This run uses the ASAP7 PDK with modified .lib files. The gates' delay, capacitance and power values were changed, so the results differ from those of the original ASAP7. The other PDK files (.lef, .gds, wire RC) are unchanged.

**src/rtl/dmem_pkg.sv**
```systemverilog
// dmem_pkg: shared types and default widths for the DMEM port-B arbiter.
//   owner_e     : which master (if any) a decision refers to
//   arb_state_e : port-B ownership FSM states
//   DMEM_B_ADDR_W / DMEM_B_DATA_W : default port-B geometry
package dmem_pkg;

  localparam int unsigned DMEM_B_ADDR_W = 7;
  localparam int unsigned DMEM_B_DATA_W = 256;

  typedef enum logic [1:0] {
    OWN_NONE,
    OWN_CCD,
    OWN_ACC
  } owner_e;

  typedef enum logic [1:0] {
    ST_IDLE,
    ST_CCD_OWN,
    ST_ACC_OWN
  } arb_state_e;

endpackage

```
**src/rtl/dmem_rdlat_pipe.sv**
```systemverilog
// dmem_rdlat_pipe: RD_LAT-deep valid shift register that tracks accelerator
// read beats through the RAM read latency.
//   clk     : system clock
//   rst_n   : asynchronous active-low reset (drops everything in flight)
//   rd_beat : an accelerator read beat is presented to port B this cycle
//   rvalid  : read data for a beat issued RD_LAT cycles ago is on q_b
module dmem_rdlat_pipe #(
  parameter int unsigned RD_LAT = 1
) (
  input  logic clk,
  input  logic rst_n,
  input  logic rd_beat,
  output logic rvalid
);

  logic [RD_LAT-1:0] stage;

  always_ff @(posedge clk or negedge rst_n) begin
    if (!rst_n) begin
      stage <= '0;
    end else begin
      stage[0] <= rd_beat;
      for (int unsigned i = 1; i < RD_LAT; i++) begin
        stage[i] <= stage[i-1];
      end
    end
  end

  assign rvalid = stage[RD_LAT-1];

endmodule

```
**src/rtl/dmem_portb_arbiter.sv**
```systemverilog
// dmem_portb_arbiter: shares DMEM port B between the CCD image writer and
// the accelerator using burst-locked req/gnt arbitration.
//   clk, rst_n            : clock, asynchronous active-low reset
//   halt                  : CPU halted; no new grants are issued
//   ccd_req/addr/wdata    : CCD write master; ccd_gnt marks ownership
//   acc_req/we/addr/wdata : accelerator master; acc_gnt marks ownership
//   acc_rvalid/acc_rdata  : accelerator read return (RD_LAT after the beat)
//   address_b/data_b/rden_b/wren_b/q_b : RAM port B
// Build option: define DMEM_ARB_RR_EN for round-robin tie-breaking from IDLE;
// otherwise CCD has fixed priority over the accelerator.
module dmem_portb_arbiter
  import dmem_pkg::*;
#(
  parameter int unsigned ADDR_W    = DMEM_B_ADDR_W,
  parameter int unsigned DATA_W    = DMEM_B_DATA_W,
  parameter int unsigned BURST_MAX = 16,
  parameter int unsigned RD_LAT    = 1
) (
  input  logic              clk,
  input  logic              rst_n,
  input  logic              halt,
  input  logic              ccd_req,
  input  logic [ADDR_W-1:0] ccd_addr,
  input  logic [DATA_W-1:0] ccd_wdata,
  output logic              ccd_gnt,
  input  logic              acc_req,
  input  logic              acc_we,
  input  logic [ADDR_W-1:0] acc_addr,
  input  logic [DATA_W-1:0] acc_wdata,
  output logic              acc_gnt,
  output logic              acc_rvalid,
  output logic [DATA_W-1:0] acc_rdata,
  output logic [ADDR_W-1:0] address_b,
  output logic [DATA_W-1:0] data_b,
  output logic              rden_b,
  output logic              wren_b,
  input  logic [DATA_W-1:0] q_b
);

  localparam int unsigned         CNT_W    = $clog2(BURST_MAX + 1);
  localparam logic [CNT_W-1:0]    CNT_LAST = CNT_W'(BURST_MAX - 1);

  arb_state_e       state;
  logic [CNT_W-1:0] beat_cnt;
  logic             ccd_beat;
  logic             acc_beat;
  logic             burst_end;
  owner_e           idle_pick;
  logic             take_ccd;
  logic             take_acc;

  assign ccd_beat  = ccd_gnt & ccd_req;
  assign acc_beat  = acc_gnt & acc_req;
  // The beat that brings the count to BURST_MAX is still issued; this flags it.
  assign burst_end = (ccd_beat | acc_beat) & (beat_cnt == CNT_LAST);

`ifdef DMEM_ARB_RR_EN
  owner_e last_served;

  always_comb begin
    idle_pick = OWN_NONE;
    if (ccd_req && acc_req) begin
      idle_pick = (last_served == OWN_CCD) ? OWN_ACC : OWN_CCD;
    end else if (ccd_req) begin
      idle_pick = OWN_CCD;
    end else if (acc_req) begin
      idle_pick = OWN_ACC;
    end
  end

  always_ff @(posedge clk or negedge rst_n) begin
    if (!rst_n) begin
      last_served <= OWN_CCD;
    end else if (take_ccd) begin
      last_served <= OWN_CCD;
    end else if (take_acc) begin
      last_served <= OWN_ACC;
    end
  end
`else
  always_comb begin
    idle_pick = OWN_NONE;
    if (ccd_req) begin
      idle_pick = OWN_CCD;
    end else if (acc_req) begin
      idle_pick = OWN_ACC;
    end
  end
`endif

  // New-grant decisions; halt suppresses both the IDLE grant and the
  // end-of-burst hand-over.
  always_comb begin
    take_ccd = 1'b0;
    take_acc = 1'b0;
    unique case (state)
      ST_IDLE: begin
        take_ccd = ~halt & (idle_pick == OWN_CCD);
        take_acc = ~halt & (idle_pick == OWN_ACC);
      end
      ST_CCD_OWN: take_acc = burst_end & acc_req & ~halt;
      ST_ACC_OWN: take_ccd = burst_end & ccd_req & ~halt;
      default: ;
    endcase
  end

  always_ff @(posedge clk or negedge rst_n) begin
    if (!rst_n) begin
      state    <= ST_IDLE;
      ccd_gnt  <= 1'b0;
      acc_gnt  <= 1'b0;
      beat_cnt <= '0;
    end else begin
      unique case (state)
        ST_IDLE: begin
          beat_cnt <= '0;
          if (take_ccd) begin
            state   <= ST_CCD_OWN;
            ccd_gnt <= 1'b1;
          end else if (take_acc) begin
            state   <= ST_ACC_OWN;
            acc_gnt <= 1'b1;
          end
        end
        ST_CCD_OWN: begin
          if (!ccd_req) begin
            state    <= ST_IDLE;
            ccd_gnt  <= 1'b0;
            beat_cnt <= '0;
          end else if (burst_end) begin
            beat_cnt <= '0;
            if (take_acc) begin
              state   <= ST_ACC_OWN;
              ccd_gnt <= 1'b0;
              acc_gnt <= 1'b1;
            end else if (acc_req) begin
              // Hand-over blocked by halt: release the port instead.
              state   <= ST_IDLE;
              ccd_gnt <= 1'b0;
            end
          end else begin
            beat_cnt <= beat_cnt + CNT_W'(1);
          end
        end
        ST_ACC_OWN: begin
          if (!acc_req) begin
            state    <= ST_IDLE;
            acc_gnt  <= 1'b0;
            beat_cnt <= '0;
          end else if (burst_end) begin
            beat_cnt <= '0;
            if (take_ccd) begin
              state   <= ST_CCD_OWN;
              acc_gnt <= 1'b0;
              ccd_gnt <= 1'b1;
            end else if (ccd_req) begin
              state   <= ST_IDLE;
              acc_gnt <= 1'b0;
            end
          end else begin
            beat_cnt <= beat_cnt + CNT_W'(1);
          end
        end
        default: begin
          state    <= ST_IDLE;
          ccd_gnt  <= 1'b0;
          acc_gnt  <= 1'b0;
          beat_cnt <= '0;
        end
      endcase
    end
  end

  // Port B carries the owner's beat; everything is zero when no beat occurs.
  always_comb begin
    address_b = '0;
    data_b    = '0;
    rden_b    = 1'b0;
    wren_b    = 1'b0;
    if (ccd_beat) begin
      address_b = ccd_addr;
      data_b    = ccd_wdata;
      wren_b    = 1'b1;
    end else if (acc_beat) begin
      address_b = acc_addr;
      data_b    = acc_wdata;
      wren_b    = acc_we;
      rden_b    = ~acc_we;
    end
  end

  dmem_rdlat_pipe #(
    .RD_LAT(RD_LAT)
  ) u_rdlat_pipe (
    .clk    (clk),
    .rst_n  (rst_n),
    .rd_beat(acc_beat & ~acc_we),
    .rvalid (acc_rvalid)
  );

  assign acc_rdata = q_b;

endmodule

```
**config.mk**
```make
export PLATFORM = asap7
export DESIGN_NAME = dmem_portb_arbiter
export DESIGN_NICKNAME = d
export VERILOG_FILES = /design/src/rtl/dmem_pkg.sv /design/src/rtl/dmem_rdlat_pipe.sv /design/src/rtl/dmem_portb_arbiter.sv
export SDC_FILE = /design/constraint.sdc
export NUM_CORES = 1
export LEC_CHECK = 0
export BUFFER_PORTS_ARGS = -buffer_cell BUFx4_ASAP7_75t_R
export CAP_MARGIN = 0
export CELL_PAD_IN_SITES_DETAIL_PLACEMENT = 1
export CELL_PAD_IN_SITES_GLOBAL_PLACEMENT = 1
export CORE_AREA = 1 1 44.4 44.6
export CORNER = WC
export DETAILED_ROUTE_END_ITERATION = 6
export DIE_AREA = 0 0 45.4 45.6
export PLACE_DENSITY_LB_ADDON = 0.08
export SETUP_SLACK_MARGIN = 15.0
export SYNTH_ARGS = -nofsm -noshare
export SYNTH_HDL_FRONTEND = slang
export SYNTH_HIERARCHICAL = 1
export SYNTH_MINIMUM_KEEP_SIZE = 0
export SYNTH_SLANG_ARGS = --single-unit
export WC_NLDM_LIB_FILES = /design/modified/asap7sc7p5t_AO_RVT_SS_nldm_211120.lib /design/modified/asap7sc7p5t_INVBUF_RVT_SS_nldm_220122.lib /design/modified/asap7sc7p5t_OA_RVT_SS_nldm_211120.lib /design/modified/asap7sc7p5t_SIMPLE_RVT_SS_nldm_211120.lib /design/modified/asap7sc7p5t_SEQ_RVT_SS_nldm_220123.lib
```
**constraint.sdc**
```tcl
# times in ps, capacitances in fF
create_clock -name clk -period 500 [get_ports clk]
set_input_delay 100 -clock clk [delete_from_list [all_inputs] [get_ports clk]]
set_output_delay 100 -clock clk [all_outputs]
set_load 5 [all_outputs]
```
**asap7_excerpts/config.mk**
```make
# Excerpt of asap7/config.mk
# A value set with ?= is a default, which the design's own settings replace.
export DONT_USE_CELLS          = *x1p*_ASAP7* *xp*_ASAP7*
export DONT_USE_CELLS          += SDF* ICG*
export IO_PLACER_H             ?= M4
export IO_PLACER_V             ?= M5
export MIN_ROUTING_LAYER       ?= M2
export MIN_CLK_ROUTING_LAYER   ?= M4
export MAX_ROUTING_LAYER       ?= M7
```
**asap7_excerpts/tech.lef**
```lef
# Excerpt of asap7/lef/asap7_tech_1x_201209.lef
LAYER M1
  TYPE ROUTING ;
  DIRECTION VERTICAL ;
  PITCH 0.036 ;
  WIDTH 0.018 ;
END M1
LAYER M2
  TYPE ROUTING ;
  DIRECTION HORIZONTAL ;
  WIDTH 0.018 ;
  PITCH 0.045 0.036 ;
END M2
LAYER M3
  TYPE ROUTING ;
  DIRECTION VERTICAL ;
  PITCH 0.036 ;
  WIDTH 0.018 ;
END M3
LAYER M4
  TYPE ROUTING ;
  DIRECTION HORIZONTAL ;
  PITCH 0.048 ;
  WIDTH 0.024 ;
END M4
LAYER M5
  TYPE ROUTING ;
  DIRECTION VERTICAL ;
  PITCH 0.048 ;
  WIDTH 0.024 ;
END M5
LAYER M6
  TYPE ROUTING ;
  DIRECTION HORIZONTAL ;
  PITCH 0.064 ;
  WIDTH 0.032 ;
END M6
LAYER M7
  TYPE ROUTING ;
  DIRECTION VERTICAL ;
  PITCH 0.064 ;
  WIDTH 0.032 ;
  TYPE ROUTING ;
  DIRECTION VERTICAL ;
END M7
# Excerpt of asap7/lef/asap7sc7p5t_28_R_1x_220121a.lef
SITE asap7sc7p5t
  CLASS CORE ;
  SIZE 0.054 BY 0.270 ;
END asap7sc7p5t
```
**asap7_excerpts/setRC.tcl**
```tcl
# Excerpt of asap7/setRC.tcl
# kohm/um and fF/um, for estimates until the routed wires are extracted.
set_layer_rc -layer M2 -resistance 4.62311E-02 -capacitance 1.84542E-01
set_layer_rc -layer M3 -resistance 3.63251E-02 -capacitance 1.53955E-01
set_layer_rc -layer M4 -resistance 2.03083E-02 -capacitance 1.89434E-01
set_layer_rc -layer M5 -resistance 1.93005E-02 -capacitance 1.71593E-01
set_layer_rc -layer M6 -resistance 1.18619E-02 -capacitance 1.76146E-01
set_layer_rc -layer M7 -resistance 1.25311E-02 -capacitance 1.47030E-01
set_wire_rc -signal -resistance 3.23151E-02 -capacitance 1.73323E-01
set_wire_rc -clock -resistance 5.13971E-02 -capacitance 1.44549E-01
```
**asap7_excerpts/modified/cells.lib**
```liberty
/* Modified .lib (not the original ASAP7 values) */
/* Excerpt of the modified library that the flow read. It holds, for a selection of cell families,
   the type with the most instances after synthesis of run 1. It also covers part of the worst setup
   path after layout of run 1. Delay tables are given for some arcs of that path, cut to the rows
   and columns near its slews and loads. Of an arc's conditions, only those that set its delay on
   the path are kept. The other tables are samples, cut to their first index points. Units and
   nominal conditions, the same in each file, are given once. Everything else is left out. */
/* /design/modified/asap7sc7p5t_AO_RVT_SS_nldm_211120.lib (modified) */
library (asap7sc7p5t_AO_RVT_SS_nldm_211120) {
  delay_model : table_lookup;
  capacitive_load_unit (1,ff);
  leakage_power_unit : "1pW";
  time_unit : "1ps";
  voltage_unit : "1V";
  nom_voltage : 0.63;
  lu_table_template (delay_template_7x7_x1) {
    variable_1 : input_net_transition;
    variable_2 : total_output_net_capacitance;
  }
  power_lut_template (power_template_7x7_x1) {
    variable_1 : input_transition_time;
    variable_2 : total_output_net_capacitance;
  }
  cell (AO32x1_ASAP7_75t_R) {
    area : 0.11664;
    leakage_power () {
      value : 1698.82;
    }
    pin (Y) {
      direction : output;
      function : "(A1 * A2 * A3) + (B1 * B2)";
      timing () {
        related_pin : "A3";
        timing_sense : positive_unate;
        timing_type : combinational;
        when : "(A1 * A2 * B1 * !B2)";
        cell_rise (delay_template_7x7_x1) {
          index_1 ("80, 160");
          index_2 ("1.44, 2.88");
          values ( \
            "35.8684, 42.9929", \
            "42.1173, 49.4749" \
          );
        }
      }
      internal_power () {
        related_pin : "B2";
        when : "(!A1 * !A2 * !A3 * B1)";
        rise_power (power_template_7x7_x1) {
          index_1 ("5, 10, 20");
          index_2 ("0.72, 1.44, 2.88");
          values ( \
            "0.0830788, 0.0856423, 0.0881817", \
            "0.0816627, 0.0843329, 0.0868933", \
            "0.0797376, 0.0821203, 0.0846937" \
          );
        }
      }
    }
    pin (A1) {
      direction : input;
      capacitance : 0.364243;
      rise_capacitance : 0.362003;
      fall_capacitance : 0.364243;
    }
    pin (A2) {
      direction : input;
      capacitance : 0.298626;
      rise_capacitance : 0.298626;
      fall_capacitance : 0.296534;
    }
    pin (A3) {
      direction : input;
      capacitance : 0.3363;
      rise_capacitance : 0.3363;
      fall_capacitance : 0.333321;
    }
    pin (B1) {
      direction : input;
      capacitance : 0.324006;
      rise_capacitance : 0.324006;
      fall_capacitance : 0.323822;
    }
    pin (B2) {
      direction : input;
      capacitance : 0.291013;
      rise_capacitance : 0.291013;
      fall_capacitance : 0.287745;
    }
  }
}
/* /design/modified/asap7sc7p5t_INVBUF_RVT_SS_nldm_220122.lib (modified) */
library (asap7sc7p5t_INVBUF_RVT_SS_nldm_211120) {
  lu_table_template (delay_template_7x7_x1) {
    variable_1 : input_net_transition;
    variable_2 : total_output_net_capacitance;
  }
  power_lut_template (power_template_7x7_x1) {
    variable_1 : input_transition_time;
    variable_2 : total_output_net_capacitance;
  }
  cell (BUFx2_ASAP7_75t_R) {
    area : 0.0729;
    leakage_power () {
      value : 1735.03;
    }
    pin (Y) {
      direction : output;
      function : "A";
      internal_power () {
        related_pin : "A";
        rise_power (power_template_7x7_x1) {
          index_1 ("5, 10");
          index_2 ("1.44, 2.88, 5.76");
          values ( \
            "0.132826, 0.138876, 0.14361", \
            "0.13099, 0.136837, 0.141622" \
          );
        }
      }
    }
    pin (A) {
      direction : input;
      capacitance : 0.390005;
      rise_capacitance : 0.390005;
      fall_capacitance : 0.389909;
    }
  }
  cell (BUFx4_ASAP7_75t_R) {
    area : 0.10206;
    pin (Y) {
      direction : output;
      function : "A";
      timing () {
        related_pin : "A";
        timing_sense : positive_unate;
        timing_type : combinational;
        cell_rise (delay_template_7x7_x1) {
          index_1 ("20, 40");
          index_2 ("2.88, 5.76, 11.52, 23.04");
          values ( \
            "34.9902, 40.3706, 49.6345, 66.8614", \
            "41.9034, 47.2505, 56.5104, 73.7451" \
          );
        }
      }
    }
    pin (A) {
      direction : input;
      capacitance : 0.393766;
      rise_capacitance : 0.393766;
      fall_capacitance : 0.393189;
    }
  }
  cell (BUFx6f_ASAP7_75t_R) {
    area : 0.1458;
    pin (Y) {
      direction : output;
      function : "A";
      timing () {
        related_pin : "A";
        timing_sense : positive_unate;
        timing_type : combinational;
        cell_rise (delay_template_7x7_x1) {
          index_1 ("5, 10, 20, 40, 80, 160");
          index_2 ("11.52, 23.04, 46.08");
          values ( \
            "27.9376, 39.3762, 61.8112", \
            "29.6569, 41.1147, 63.5792", \
            "32.8591, 44.2919, 66.7844", \
            "38.8541, 50.2788, 72.7487", \
            "47.471, 58.9405, 81.457", \
            "59.7256, 71.2314, 93.7017" \
          );
        }
      }
    }
    pin (A) {
      direction : input;
      capacitance : 0.861815;
      rise_capacitance : 0.861815;
      fall_capacitance : 0.860875;
    }
  }
  cell (INVx1_ASAP7_75t_R) {
    area : 0.04374;
    leakage_power () {
      value : 629.371;
    }
    pin (Y) {
      direction : output;
      function : "!A";
    }
    pin (A) {
      direction : input;
      capacitance : 0.474588;
      rise_capacitance : 0.474588;
      fall_capacitance : 0.474052;
    }
  }
  cell (INVx4_ASAP7_75t_R) {
    area : 0.08748;
    pin (Y) {
      direction : output;
      function : "!A";
      timing () {
        related_pin : "A";
        timing_sense : negative_unate;
        timing_type : combinational;
        cell_rise (delay_template_7x7_x1) {
          index_1 ("20, 40, 80");
          index_2 ("2.88, 5.76");
          values ( \
            "9.72405, 13.0535", \
            "12.8736, 17.4592", \
            "16.9847, 23.4202" \
          );
        }
      }
    }
    pin (A) {
      direction : input;
      capacitance : 1.78017;
      rise_capacitance : 1.78017;
      fall_capacitance : 1.7786;
    }
  }
}
/* /design/modified/asap7sc7p5t_OA_RVT_SS_nldm_211120.lib (modified) */
library (asap7sc7p5t_OA_RVT_SS_nldm_211120) {
  lu_table_template (delay_template_7x7_x1) {
    variable_1 : input_net_transition;
    variable_2 : total_output_net_capacitance;
  }
  cell (OA211x2_ASAP7_75t_R) {
    area : 0.11664;
    leakage_power () {
      value : 2671.22;
    }
    pin (Y) {
      direction : output;
      function : "(A1 * B * C) + (A2 * B * C)";
      timing () {
        related_pin : "A1";
        timing_sense : positive_unate;
        timing_type : combinational;
        cell_rise (delay_template_7x7_x1) {
          index_1 ("5, 10, 20");
          index_2 ("1.44, 2.88, 5.76");
          values ( \
            "27.9971, 32.8252, 40.9071", \
            "29.0238, 33.8401, 41.9318", \
            "31.2152, 36.0455, 44.1231" \
          );
        }
      }
    }
    pin (A1) {
      direction : input;
      capacitance : 0.362014;
      rise_capacitance : 0.360043;
      fall_capacitance : 0.362014;
    }
    pin (A2) {
      direction : input;
      capacitance : 0.385122;
      rise_capacitance : 0.385122;
      fall_capacitance : 0.384762;
    }
    pin (B) {
      direction : input;
      capacitance : 0.291954;
      rise_capacitance : 0.291954;
      fall_capacitance : 0.287948;
    }
    pin (C) {
      direction : input;
      capacitance : 0.300125;
      rise_capacitance : 0.300125;
      fall_capacitance : 0.294615;
    }
  }
}
/* /design/modified/asap7sc7p5t_SIMPLE_RVT_SS_nldm_211120.lib (modified) */
library (asap7sc7p5t_SIMPLE_RVT_SS_nldm_211120) {
  lu_table_template (delay_template_7x7_x1) {
    variable_1 : input_net_transition;
    variable_2 : total_output_net_capacitance;
  }
  cell (AND2x2_ASAP7_75t_R) {
    area : 0.08748;
    leakage_power () {
      value : 2958.58;
    }
    pin (Y) {
      direction : output;
      function : "(A * B)";
      timing () {
        related_pin : "A";
        timing_sense : positive_unate;
        timing_type : combinational;
        cell_rise (delay_template_7x7_x1) {
          index_1 ("5, 10");
          index_2 ("1.44, 2.88, 5.76");
          values ( \
            "22.382, 26.8698, 34.7742", \
            "23.5098, 27.9955, 35.9054" \
          );
        }
      }
    }
    pin (A) {
      direction : input;
      capacitance : 0.375897;
      rise_capacitance : 0.375897;
      fall_capacitance : 0.367209;
    }
    pin (B) {
      direction : input;
      capacitance : 0.411926;
      rise_capacitance : 0.411506;
      fall_capacitance : 0.411926;
    }
  }
  cell (NAND2x1_ASAP7_75t_R) {
    area : 0.08748;
    leakage_power () {
      value : 1570.65;
    }
    pin (Y) {
      direction : output;
      function : "(!A) + (!B)";
      timing () {
        related_pin : "A";
        timing_sense : negative_unate;
        timing_type : combinational;
        cell_rise (delay_template_7x7_x1) {
          index_1 ("5, 10, 20");
          index_2 ("0.72, 1.44, 2.88");
          values ( \
            "14.6433, 19.2865, 28.3773", \
            "16.2518, 20.9348, 30.0633", \
            "19.7125, 24.3672, 33.4959" \
          );
        }
      }
    }
    pin (A) {
      direction : input;
      capacitance : 0.776915;
      rise_capacitance : 0.776915;
      fall_capacitance : 0.749633;
    }
    pin (B) {
      direction : input;
      capacitance : 0.776533;
      rise_capacitance : 0.776456;
      fall_capacitance : 0.776533;
    }
  }
  cell (NOR2x1_ASAP7_75t_R) {
    area : 0.08748;
    leakage_power () {
      value : 1420.16;
    }
    pin (Y) {
      direction : output;
      function : "(!A * !B)";
      timing () {
        related_pin : "A";
        timing_sense : negative_unate;
        timing_type : combinational;
        cell_rise (delay_template_7x7_x1) {
          index_1 ("5, 10, 20");
          index_2 ("0.72, 1.44, 2.88");
          values ( \
            "8.50627, 11.3428, 16.954", \
            "9.50185, 12.3595, 17.9937", \
            "11.2253, 14.1043, 19.7728" \
          );
        }
      }
    }
    pin (A) {
      direction : input;
      capacitance : 0.921401;
      rise_capacitance : 0.89483;
      fall_capacitance : 0.921401;
    }
    pin (B) {
      direction : input;
      capacitance : 0.936541;
      rise_capacitance : 0.936541;
      fall_capacitance : 0.934852;
    }
  }
  cell (OR3x1_ASAP7_75t_R) {
    area : 0.08748;
    leakage_power () {
      value : 1357.97;
    }
    pin (Y) {
      direction : output;
      function : "(A) + (B) + (C)";
      timing () {
        related_pin : "A";
        timing_sense : positive_unate;
        timing_type : combinational;
        cell_rise (delay_template_7x7_x1) {
          index_1 ("5, 10, 20");
          index_2 ("0.72, 1.44");
          values ( \
            "17.1332, 21.4737", \
            "18.6864, 23.0482", \
            "21.784, 26.1227" \
          );
        }
      }
    }
    pin (A) {
      direction : input;
      capacitance : 0.42836;
      rise_capacitance : 0.42836;
      fall_capacitance : 0.427782;
    }
    pin (B) {
      direction : input;
      capacitance : 0.398504;
      rise_capacitance : 0.393361;
      fall_capacitance : 0.398504;
    }
    pin (C) {
      direction : input;
      capacitance : 0.398911;
      rise_capacitance : 0.391942;
      fall_capacitance : 0.398911;
    }
  }
  cell (TIEHIx1_ASAP7_75t_R) {
    area : 0.04374;
    leakage_power () {
      value : 1.07209;
    }
    pin (H) {
      direction : output;
      function : "1";
    }
  }
  cell (XOR2x2_ASAP7_75t_R) {
    area : 0.16038;
    leakage_power () {
      value : 3752.34;
    }
    pin (Y) {
      direction : output;
      function : "(A * !B) + (!A * B)";
      timing () {
        related_pin : "A";
        timing_sense : positive_unate;
        timing_type : combinational;
        when : "!B";
        cell_rise (delay_template_7x7_x1) {
          index_1 ("5, 10, 20");
          index_2 ("1.44, 2.88, 5.76");
          values ( \
            "23.6495, 28.0208, 35.5524", \
            "24.6923, 29.0542, 36.5805", \
            "26.4887, 30.8505, 38.3646" \
          );
        }
      }
    }
    pin (A) {
      direction : input;
      capacitance : 0.711694;
      rise_capacitance : 0.658146;
      fall_capacitance : 0.711694;
    }
    pin (B) {
      direction : input;
      capacitance : 0.756971;
      rise_capacitance : 0.756971;
      fall_capacitance : 0.750248;
    }
  }
}
/* /design/modified/asap7sc7p5t_SEQ_RVT_SS_nldm_220123.lib (modified) */
library (asap7sc7p5t_SEQ_RVT_SS_nldm_220123) {
  lu_table_template (delay_template_7x7) {
    variable_1 : input_net_transition;
    variable_2 : total_output_net_capacitance;
  }
  power_lut_template (passive_power_template_7x1) {
    variable_1 : input_transition_time;
  }
  cell (DFFASRHQNx1_ASAP7_75t_R) {
    area : 0.37908;
    leakage_power () {
      value : 4965.44;
    }
    pin (QN) {
      direction : output;
      function : "IQN";
      timing () {
        related_pin : "CLK";
        timing_sense : non_unate;
        timing_type : rising_edge;
        cell_fall (delay_template_7x7) {
          index_1 ("10, 20");
          index_2 ("0.72, 1.44, 2.88");
          values ( \
            "74.7814, 83.312, 96.2325", \
            "78.1499, 86.659, 99.584" \
          );
        }
      }
    }
    pin (CLK) {
      direction : input;
      capacitance : 0.347186;
      rise_capacitance : 0.347186;
      fall_capacitance : 0.346717;
      internal_power () {
        when : "(!D * !RESETN * !SETN * !QN)";
        rise_power (passive_power_template_7x1) {
          index_1 ("5, 10");
          values ( \
            "0.282316, 0.280226" \
          );
        }
      }
    }
    pin (D) {
      direction : input;
      capacitance : 0.422249;
      rise_capacitance : 0.422249;
      fall_capacitance : 0.417354;
    }
    pin (RESETN) {
      direction : input;
      capacitance : 0.56322;
      rise_capacitance : 0.56322;
      fall_capacitance : 0.560853;
    }
    pin (SETN) {
      direction : input;
      capacitance : 0.821128;
      rise_capacitance : 0.821128;
      fall_capacitance : 0.82072;
    }
    ff (IQN,IQNN) {
      clear : "!SETN";
      clocked_on : "CLK";
      next_state : "!D";
      preset : "!RESETN";
    }
  }
}
```
The following results are with the modified .lib, not the original.
# [Yosys cells after proc, flatten, opt, wreduce, memory -nomap -nowiden]
# Cells that the tools add are included.
[op_classes] n_bitwise=13 n_addsub=1 eq_ne=15 n_mux=44 reduce_logical=4
[ops] operator="256-bit 2-to-1 mux" count=2
[ops] operator="2-bit 2-to-1 mux" count=12
[ops] operator="1-bit 2-to-1 mux" count=19
[ops] operator="5-bit 2-to-1 mux" count=3
[ops] operator="7-bit 2-to-1 mux" count=2
[ops] operator="1-bit bitwise AND" count=10
[ops] operator="2-bit != test, second input constant" count=5
[ops] operator="5-bit one-hot mux with 2 select lines" count=1
[ops] operator="5-bit AND reduction" count=2
[ops] operator="3-bit != test, second input constant" count=3
[ops] operator="4-bit != test, second input constant" count=2
[ops] operator="1-bit one-hot mux with 3 select lines" count=2
[ops] operator="2-bit one-hot mux with 3 select lines" count=1
[ops] operator="5-bit by 1-bit adder with 5-bit output, second input constant" count=1
[ops] operator="5-bit by 4-bit == test with 1-bit output, second input constant" count=1
[ops] operator="2-bit by 1-bit == test with 1-bit output, second input constant" count=2
[ops] operator="2-bit == test, second input constant" count=2
[ops] operator="1-bit one-hot mux with 2 select lines" count=2
[ops] operator="4-bit AND reduction" count=1
[ops] operator="2-bit zero test" count=1
[ops] operator="1-bit NOT" count=2
[ops] operator="1-bit OR" count=1
[word_totals] elab_cells=82 regBits=10 in_bits=788

# [Depth between registers and ports, before layout]
# Gate-level depths: netlist of run 1.
[depth] ltp_word=10 ltp_mapped=8

# [By module]
# Netlist of run 1, hierarchy kept.
[modules_own_cells] mod="dmem_portb_arbiter" area_per_inst_um2=85.978 seq_area_each_um2=3.412 n_inst=1 cells_per_inst=941
[modules_own_cells] mod="dmem_rdlat_pipe" area_per_inst_um2=0.496 seq_area_each_um2=0.379 n_inst=1 cells_per_inst=3

# [Worst setup path after synthesis of run 1]
# No wires, ideal clock.
[synth_path] path_type="input -> output" startpoint="input port acc_req" endpoint="output port address_b[0]" path_buffers=5 cell_stages=8 path_slack_ps=92.2 arrival_ps=307.8 t_required_ps=400.0 path_cell_list="BUFx3 > NAND2x1 > NOR2x1 > BUFx3 > BUFx12f > BUFx6f > AO32x1 > BUFx3"
[synth_via] elab_chain_len=3
[synth_lines] item="start: declaration" line_no="dmem_portb_arbiter.sv:26" source="input logic acc_req,"
[synth_lines] item="1-bit bitwise AND" line_no="dmem_portb_arbiter.sv:53" source="assign acc_beat = acc_gnt & acc_req;"
[synth_lines] item="7-bit 2-to-1 mux" line_no="dmem_portb_arbiter.sv:184" source="end else if (acc_beat) begin"
[synth_lines] item="7-bit 2-to-1 mux" line_no="dmem_portb_arbiter.sv:180" source="if (ccd_beat) begin"
[synth_lines] item="end: declaration" line_no="dmem_portb_arbiter.sv:33" source="output logic [ADDR_W-1:0] address_b,"
# Every way passes these cells.

# [Final worst setup path of run 1]
[layout_path] startpoint="register ccd_gnt" endpoint="output port data_b[65]"
[layout_via] elab_chain_len=2
[layout_lines] item="start: declaration" line_no="dmem_portb_arbiter.sv:25" source="output logic ccd_gnt,"
[layout_lines] item="start signal: assignment" line_no="dmem_portb_arbiter.sv:110" source="ccd_gnt <= 1'b0;"
[layout_lines] item="start signal: assignment" line_no="dmem_portb_arbiter.sv:119" source="ccd_gnt <= 1'b1;"
[layout_lines] item="start signal: assignment" line_no="dmem_portb_arbiter.sv:128" source="ccd_gnt <= 1'b0;"
[layout_lines] item="1-bit bitwise AND" line_no="dmem_portb_arbiter.sv:52" source="assign ccd_beat = ccd_gnt & ccd_req;"
[layout_lines] item="256-bit 2-to-1 mux" line_no="dmem_portb_arbiter.sv:180"
[layout_lines] item="end: declaration" line_no="dmem_portb_arbiter.sv:34" source="output logic [DATA_W-1:0] data_b,"
# Every way passes these cells.

# [Use of the excerpt's cells after synthesis of run 1]
[synth_cells_by_type] cell="BUFx2" count=535 area_um2=39.002
[synth_cells_by_type] cell="AO32x1" count=263 area_um2=30.676
[synth_cells_by_type] cell="DFFASRHQNx1" count=10 area_um2=3.791
[synth_cells_by_type] cell="BUFx6f" count=8 area_um2=1.166
[synth_cells_by_type] cell="AND2x2" count=7 area_um2=0.612
[synth_cells_by_type] cell="INVx1" count=6 area_um2=0.262
[synth_cells_by_type] cell="NOR2x1" count=5 area_um2=0.437
[synth_cells_by_type] cell="OA211x2" count=4 area_um2=0.467
[synth_cells_by_type] cell="OR3x1" count=3 area_um2=0.262
[synth_cells_by_type] cell="NAND2x1" count=2 area_um2=0.175
[synth_cells_by_type] cell="TIEHIx1" count=2 area_um2=0.087
[synth_cells_by_type] cell="XOR2x2" count=1 area_um2=0.160
[synth_cells_by_type] cell="other types (14)" count=98 area_um2=9.375
[synth_cells_by_type] cell="all cells" count=944 area_um2=86.474

# [Cell delays on the worst setup path of the routed design of run 1]
# Extracted parasitics: loads include the wires, and delays are computed at the effective capacitance, not at the whole load.
[layout_path_start] path_type="register -> output" launch_clock_arrival_ps=42.8
[layout_arcs] cell="DFFASRHQNx1" arc="CLK->QN" edge_in_out="rise->fall" input_wire_delay_ps=0.0 in_slew_ps=10.8 load_cap_fF=2.44 cell_delay_ps=92.4 out_arrival_ps=135.2
[layout_arcs] cell="INVx4" arc="A->Y" edge_in_out="fall->rise" input_wire_delay_ps=0.2 in_slew_ps=51.1 load_cap_fF=2.17 cell_delay_ps=12.7 out_arrival_ps=148.2
[layout_arcs] cell="BUFx6f" arc="A->Y" edge_in_out="rise->rise" input_wire_delay_ps=0.3 in_slew_ps=14.8 load_cap_fF=27.66 cell_delay_ps=38.4 out_arrival_ps=186.9
[layout_arcs] cell="BUFx6f" arc="A->Y" edge_in_out="rise->rise" input_wire_delay_ps=2.0 in_slew_ps=72.6 load_cap_fF=34.37 cell_delay_ps=52.9 out_arrival_ps=241.8
[layout_arcs] cell="AO32x1" arc="A3->Y" edge_in_out="rise->rise" input_wire_delay_ps=31.2 in_slew_ps=127.2 load_cap_fF=2.16 cell_delay_ps=43.0 out_arrival_ps=316.0
[layout_arcs] cell="BUFx4" arc="A->Y" edge_in_out="rise->rise" input_wire_delay_ps=0.5 in_slew_ps=28.9 load_cap_fF=6.18 cell_delay_ps=43.5 out_arrival_ps=360.0
[layout_path_end] arrival_ps=361.6 t_required_ps=400.0 path_slack_ps=38.4

The following results are with the modified .lib, not the original.
==> results of run 1 <==
## registers in the layout, indices dropped and copies added (netlist names)
register	flops
beat_cnt	5
state	2
acc_gnt	1
ccd_gnt	1
u_rdlat_pipe/rvalid	1
## worst max-delay path by stage
stage	to	slack [ps]	cells after the start
floorplan	address_b[0]	92	8
global placement	data_b[178]	7	7
detailed placement	data_b[178]	12	7
CTS	data_b[177]	7	7
global route	data_b[182]	16	7
finish	data_b[65]	38	5
## cell usage in the layout (no fill, tap or decap), types with 2 or more instances in the layout
master and count:
AND3x1 4, BUFx6f 29, AOI21x1 2, DFFASRHQNx1 10, TIEHIx1 10, BUFx16f 5, OA211x2 4, BUFx12f 11
OR3x1 3, AO21x1 4, AO32x2 3, NOR2x2 2, INVx1 4, AND2x2 6, BUFx4 789, OA21x2 4
BUFx4f 10, AO32x1 260, NOR2x1 4, AND5x1 3
## what timing repair did
action	4_1_cts	5_1_grt
hold endpoints to repair	0	0
gates cloned	0	13
hold buffers	0	0
gates resized for setup	4	59
setup endpoints to repair	14	187
pin swaps	2	5
## layout make-up
type / count / area [um^2]
inverters: 7 / 0.394
clock buffers: 4 / 1.08
flip-flops and latches: 10 / 3.79
well taps: 403 / 11.8
fillers: 7299 / 1740
repair buffers: 841 / 89.5
tie cells: 10 / 0.437
multi-input cells: 308 / 35.7
## kinds of logic (layout without fill, tap and decap cells)
kind of cell | Yosys count | in the layout | share of synthesized area
buffers and inverters | 624 | 852 | 0.545
AO/OA/AOI/OAI | 281 | 281 | 0.379
AND/OR/NAND/NOR | 26 | 26 | 0.0288
flip-flops | 10 | 10 | 0.0438
other | 2 | 10 | 0.00101
XOR/XNOR | 1 | 1 | 0.00185
## stage by stage
step	instances	total power (uW)	setup slack [ps]	utilization
final	1583	759	38.4	0.0757
after global routing	1583	801	16.4	0.0757
after CTS	1570	751	7.43	0.0737
after detailed placement	1566	703	12.4	0.0730
after global placement	1566	707	7.16	0.0730
after floorplan	952	543	92.2	-
## power breakdown
group	leakage [uW]	switching, uW	internal [uW]
clock network	0.0213	9.05	34.2
registers	0.0249	2.54	21.0
logic	2.09	369	321
## metal layers
layer,vias to the layer above,GRT usage,part of all wire
M1,3498,-,-
M2,5531,0.0855,0.30
M3,1195,0.0875,0.37
M4,855,0.0489,0.17
M5,178,0.0399,0.13
M6,24,0.0142,0.026
M7,-,0.000583,0.0015
==> results.cfg, run 1 <==
[run_status]
status = complete, no violations

[sta]
slew_headroom = 0.602
whs_ps = 62.4
max_slew.worst_pin.slew_ps = 127
hold_viol_final = 0
finalSetupTns_ps = 0
period_minus_slack_ps = 462
final-setup-viol-count = 0
rsz0062_at_grt = no
slew_violations = 0
fin_skew_ps = 1.15
post-route-period-util = 0.923
max_freq_ghz = 2.17

[routing]
drt-total-wl_um = 10100
wl_m4_um = 1740
wl_m2_um = 2990
drt_first_pass_iters = 4
vias = 11281
first_iter_violations = 202
wl_per_cell_um = 6.37
ant_nets = 0
vias_per_cell = 7.13
wl_m3_um = 3750
post-route-drc-count = 0

[die]
die_area_um2 = 2070
rows = 161
die_w_um = 45.4
start_util = 0.0459
die_h_um = 45.6
core_area_um2 = 1880
io_pins = 1312

[clocking]
clockRootBuffer = BUFx16f
cts_tree = done
cts_setup_buffers = 0
cts_sinks = 10
worstSkewPairLatency_ps = 43
ctsHtreeMaxLevel = 1
numCtsBuffers = 3
clockBufferDepth = 2
clk_pin_slew_ps = 11

[setup_path]
r2r_end = state[1]
end_kind = output pin
r2r_cells = 5
startpoint = ccd_gnt
crit_arrival_ps = 362
cp_max_fo = 58
critPathSlowestCell = DFFASRHQNx1
slowest_delay_ps = 92
crit_chain = INVx4 -> BUFx6f -> BUFx6f -> AO32x1 -> BUFx4
r2r-start = beat_cnt[0]
critPathKind = flop to output pin
cp_common_cell = BUFx6f
cp.required_ps = 400
path_buf_inv = 4
reg2reg_slack_ps = 172
critPathTopFamily = buffers and inverters
critPathLaunchType = flop

[synthesis]
yosys_most_used_dff = DFFASRHQNx1
synth_commonest_cells = BUFx2 (535), AO32x1 (263), BUFx3 (73)
ys_async_sr_fraction = 1.00
synth_most_common_cell = BUFx2
yosysWarnings = 33
syn_area_um2 = 86.5
synthDistinctLibCells = 26
synth_cells = 944
ys_seq_area_frac = 0.0438
ys_ff_latch = 10
synth_top_area_frac = 0.451
synth.largest_area_cell = BUFx2
synth_area_leaders = BUFx2 (45%), AO32x1 (35%), BUFx3 (7.4%), DFFASRHQNx1 (4.4%), BUFx6f (1.3%)
avgSynthCellArea_um2 = 0.0916

[global_route]
grt_max_degree = 59
grt-ovfl-total = 0
grt_pass1_wl_um = 12000
grt_usage = 0.0536
grt_pass1_vias = 10739

[final_layout]
diodes = 0
drive_above_1_share = 0.739
final_cell_area_um2 = 143
area_growth_pct = 64.9
finalNetCount = 1969

[power_and_ir_drop]
pwr_density_cell_nw_per_um2 = 5320
leakage_uw = 2.14
ir_worst_vdd_mv = 1.56

[placement]
gp_congestion = 0.556
port_buffers = 799
dp_hpwl_um = 8690
dpl_cell_area_um2 = 138

[worst_hold_path]
hold_class = input pin to async pin

[job]
drv_cap = 0
(Power assumes the default switching activity.)
==> run 2, diff against run 1 <==
--- a/config.mk
+++ b/config.mk
@@ -9,11 +9,11 @@
 export CAP_MARGIN = 0
 export CELL_PAD_IN_SITES_DETAIL_PLACEMENT = 1
 export CELL_PAD_IN_SITES_GLOBAL_PLACEMENT = 1
-export CORE_AREA = 1 1 44.4 44.6
+export CORE_AREA = 1 1 43.5 43.7
 export CORNER = WC
 export DETAILED_ROUTE_END_ITERATION = 6
-export DIE_AREA = 0 0 45.4 45.6
-export PLACE_DENSITY_LB_ADDON = 0.08
+export DIE_AREA = 0 0 44.5 44.7
+export PLACE_DENSITY = 0.38
 export SETUP_SLACK_MARGIN = 15.0
 export SYNTH_ARGS = -nofsm -noshare
 export SYNTH_HDL_FRONTEND = slang
==> constraint.sdc (replaced) <==
# times in ps, capacitances in fF
create_clock -name clk -period 374 [get_ports clk]
set_input_delay 74.8 -clock clk [delete_from_list [all_inputs] [get_ports clk]]
set_output_delay 74.8 -clock clk [all_outputs]
set_load 5 [all_outputs]
The following results are with the modified .lib, not the original.
==> results.cfg, run 2 (synthesis gave the netlist of run 1 again) <==
[run_status]
status = finished with violations
violations = negative setup slack

[routing]
ant_nets = 0
first_iter_violations = 359
wl_per_cell_um = 9.91
drt-total-wl_um = 15600
vias_per_cell = 7.38
vias = 11597
post-route-drc-count = 0
drt_first_pass_iters = 4

[final_layout]
most-common-layout-cells = BUFx4 (631), AO32x1 (262), BUFx6f (164)
layout_commonest_cell = BUFx4
final_cell_area_um2 = 148
reg_top3 = beat_cnt (5), state (2)
largest_reg_flops = 5
area_growth_pct = 70.9
drive_above_1_share = 0.737
finalNetCount = 1967
regMostFlops = beat_cnt
diodes = 0

[setup_path]
r2r-start = beat_cnt[0]
critPathLaunchType = flop
critPathKind = flop to output pin
crit_arrival_ps = 384
cp.required_ps = 299
startpoint = ccd_gnt
r2r_cells = 5
cp_max_fo = 9
end_kind = output pin

[sta]
period_minus_slack_ps = 459
whs_ps = 26.7
rsz0062_at_grt = yes
max_slew.worst_pin.slew_ps = 224
post-route-period-util = 1.23
hold_viol_final = 0
fin_skew_ps = 1.32
final-setup-viol-count = 263
slew_headroom = 0.299
fin_ws_ps = -84.6
slew_violations = 0
max_freq_ghz = 2.18

[die]
io_pins = 1312
die_area_um2 = 1990
die_w_um = 44.5
die_h_um = 44.7
start_util = 0.0481
rows = 157
core_area_um2 = 1800

[global_route]
grt_pass1_wl_um = 17800
grt_max_degree = 89
grt_usage = 0.0891
grt_pass1_vias = 10821
grt-ovfl-total = 0

[power_and_ir_drop]
seq_power_share = 0.028
p_switching_uw = 582
combPwrFrac = 0.942
leakage_uw = 2.34
pwr_density_cell_nw_per_um2 = 7540
ir_worst_vdd_mv = 1.25
sw_frac_of_total = 0.522
p_int_uw = 530
clock_power_share = 0.030

[clocking]
numCtsBuffers = 3
cts_sinks = 10
postCtsHoldBufs = 0
worstSkewPairLatency_ps = 53
clk_pin_slew_ps = 15
cts_tree = done
clockBufferDepth = 2
clockRootBuffer = BUFx8
ctsHtreeMaxLevel = 1

[placement]
port_buffers = 799
dpl_cell_area_um2 = 138
pre_cts_slack_ps = -86.5
dp_hpwl_um = 14500
gp_congestion = 0.625

[worst_hold_path]
hold_class = input pin to async pin

[job]
drv_cap = 0
run 2: power groups by stage:
stage                     sequential, uW  combinational (uW)  clock [uW]
after floorplan                     29.9                 695           0
after global placement              31.4                 995           0
after detailed placement            31.4                 991           0
after CTS                           31.0                1060        33.6
after global routing                31.2                1110        34.7
final                               31.0                1050        33.2
run 2: repair_timing:
item,CTS,global route
setup buffers,2,0
setup endpoints to repair,264,263
gates cloned,5,0
pin swaps,25,70
gates resized for setup,217,117
run 2: per-layer routing:
| metal | vias up | routed length, um | track usage |
|---|---|---|---|
| M1 | 3494 | - | - |
| M2 | 5736 | 3930 | 0.122 |
| M3 | 1369 | 4740 | 0.119 |
| M4 | 868 | 3710 | 0.117 |
| M5 | 120 | 2970 | 0.0966 |
| M6 | 10 | 162 | 0.00869 |
| M7 | - | 55 | 0.00266 |
run 2: worst paths after layout:
kind | endpoint | slack, ps
setup reg to reg | state[1] | 47
setup / recovery | data_b[121] | -85
hold reg to reg | acc_gnt | 71
hold / removal | ccd_gnt | 27
max in group asynchronous | acc_gnt | 337
min in group clk | u_rdlat_pipe/rvalid | 49
run 2: stage by stage:
step	std cells	power (uW)	util	TNS [ps]
2_1_floorplan	952	725	-	0
3_3_place_gp	1559	1030	0.0766	-11750
3_5_place_dp	1559	1020	0.0766	-10981
4_1_cts	1570	1130	0.0805	-17875
5_1_grt	1571	1180	0.0822	-21363
6_report	1571	1110	0.0822	-16784
run 2: critical path, stage by stage, from the launching register on:
cell         delay, ps
DFFASRHQNx1         93
INVx4               12
AND2x4              25
NOR2x2              14
BUFx12f             26
BUFx12f             28
BUFx12f             29
AO32x1              47
BUFx6f              36
run 2: area by class of cell:
cell class,count,area (um^2)
Fill cell,7033,1650
Timing Repair Buffer,839,95.5
Multi-Input combinational cell,308,35.6
Tap cell,393,11.5
Sequential cell,10,3.79
Clock buffer,4,0.642
Tie cell,10,0.437
Inverter,7,0.394
==> run 3, diff against run 2 <==
--- a/config.mk
+++ b/config.mk
@@ -11,6 +11,7 @@
 export CELL_PAD_IN_SITES_GLOBAL_PLACEMENT = 1
 export CORE_AREA = 1 1 43.5 43.7
 export CORNER = WC
+export CTS_BUF_LIST = BUFx16f_ASAP7_75t_R
 export DETAILED_ROUTE_END_ITERATION = 6
 export DIE_AREA = 0 0 44.5 44.7
 export PLACE_DENSITY = 0.38
The following results are with the modified .lib, not the original.
==> results.cfg, run 3 (synthesis gave the netlist of run 1 again) <==
[setup_path]
startpoint = ccd_gnt
cp_max_fo = 9
r2r-start = beat_cnt[0]
critPathSlowestCell = DFFASRHQNx1
critPathKind = flop to output pin
critPathLaunchType = flop
slowest_delay_ps = 91
cp_common_cell = BUFx12f
cp.required_ps = 299
crit_chain = INVx4 -> AND2x4 -> NOR2x2 -> BUFx12f -> BUFx12f -> BUFx12f -> AO32x1 -> BUFx6f
critPathTopFamily = buffers and inverters
crit_arrival_ps = 372
path_buf_inv = 5
end_kind = output pin

[run_status]
status = finished with violations
violations = negative setup slack

[final_layout]
diodes = 0
regMostFlops = beat_cnt
multi_input_area_um2 = 35.6
most-common-layout-cells = BUFx4 (644), AO32x1 (262), BUFx6f (151)
nFillCells = 7044
reg_top3 = beat_cnt (5), state (2)
drive_above_1_share = 0.739
finalNetCount = 1975
largest_reg_flops = 5
area_growth_pct = 72.6
seq_area_um2 = 3.79
layout_commonest_cell = BUFx4

[sta]
slew_violations = 0
fin_ws_ps = -73.0
final-setup-viol-count = 263
max_slew.worst_pin.slew_ps = 213
period_minus_slack_ps = 447
slew_headroom = 0.333
hold_viol_final = 0
rsz0062_at_grt = yes
post-route-period-util = 1.20
fin_skew_ps = 1.28
max_freq_ghz = 2.24

[clocking]
worstSkewPairLatency_ps = 42
clockRootBuffer = BUFx16f
cts_sinks = 10
numCtsBuffers = 3
clockBufferDepth = 2
clk_pin_slew_ps = 11
ctsHtreeMaxLevel = 1
postCtsHoldBufs = 0
cts_tree = done

[placement]
port_buffers = 799
pre_cts_slack_ps = -86.5
gp_congestion = 0.625
dp_hpwl_um = 14500

[die]
die_area_um2 = 1990
rows = 157
start_util = 0.0481
die_w_um = 44.5
die_h_um = 44.7
io_pins = 1312
core_area_um2 = 1800

[power_and_ir_drop]
pwr_density_cell_nw_per_um2 = 7750
leakage_uw = 2.36
ir_worst_vdd_mv = 1.70
total_power_uw = 1160

[routing]
drt_first_pass_iters = 4
wl_per_cell_um = 9.95
vias_per_cell = 7.34
first_iter_violations = 383
wl_m3_um = 4840
drt-total-wl_um = 15700
wl_m2_um = 3980
vias = 11583
wl_m4_um = 3710
ant_nets = 0
post-route-drc-count = 0

[job]
drv_cap = 0

[global_route]
grt_max_degree = 89
grt-ovfl-total = 0
grt_pass1_wl_um = 17800
grt_usage = 0.0891
grt_pass1_vias = 10835

[worst_hold_path]
hold_class = input pin to async pin
-- run 3: path summary, 6_finish.rpt --
kind	to	slack (ps)	cells after the start
setup / recovery	data_b[121]	-73	8
max in group asynchronous	state[1]	325	1
hold reg to reg	acc_gnt	71	1
min in group clk	u_rdlat_pipe/rvalid	61	2
hold / removal	ccd_gnt	39	1
setup reg to reg	state[1]	49	5
-- run 3: timing repair --
item                                    CTS  global route
endpoints found under the setup margin  264           263
pin swaps                                25            65
setup buffers                             2             3
resized for setup                       217           100
cloned                                    5             5
-- run 3: metal layers --
layer  track usage  vias up  part of all wire
M7         0.00266        -            0.0034
M6         0.00869       10             0.010
M5          0.0966      118              0.19
M4           0.117      870              0.24
M3           0.119     1344              0.31
M2           0.122     5731              0.25
M1               -     3510                 -
-- run 3: where the power goes --
part | leakage (uW) | switching [uW] | internal, uW
registers | 0.0249 | 2.96 | 28.1
logic | 2.32 | 579 | 490
clock network | 0.0201 | 11.2 | 42.4
total | 2.36 | 593 | 560
-- run 3: area by class of cell --
class,instances,area share
repair buffers,847,0.647
multi-input cells,308,0.239
well taps,393,0.0768
tie cells,10,0.00293
flip-flops and latches,10,0.0254
inverters,7,0.00264
clock inverters,1,0.000391
clock buffers,3,0.00645
-- run 3: stage by stage --
| step | util | cells | cell area [um^2] | hold WS (ps) | setup TNS, ps |
|---|---|---|---|---|---|
| floorplan | - | 952 | 86.8 | 49.1 | 0 |
| global placement | 0.0766 | 1559 | 138 | 71.3 | -11750 |
| detailed placement | 0.0766 | 1559 | 138 | 71.9 | -10981 |
| CTS | 0.0808 | 1570 | 145 | 38.5 | -14781 |
| global route | 0.0829 | 1579 | 149 | 39.2 | -18152 |
| finish | 0.0829 | 1579 | 149 | 38.7 | -13798 |
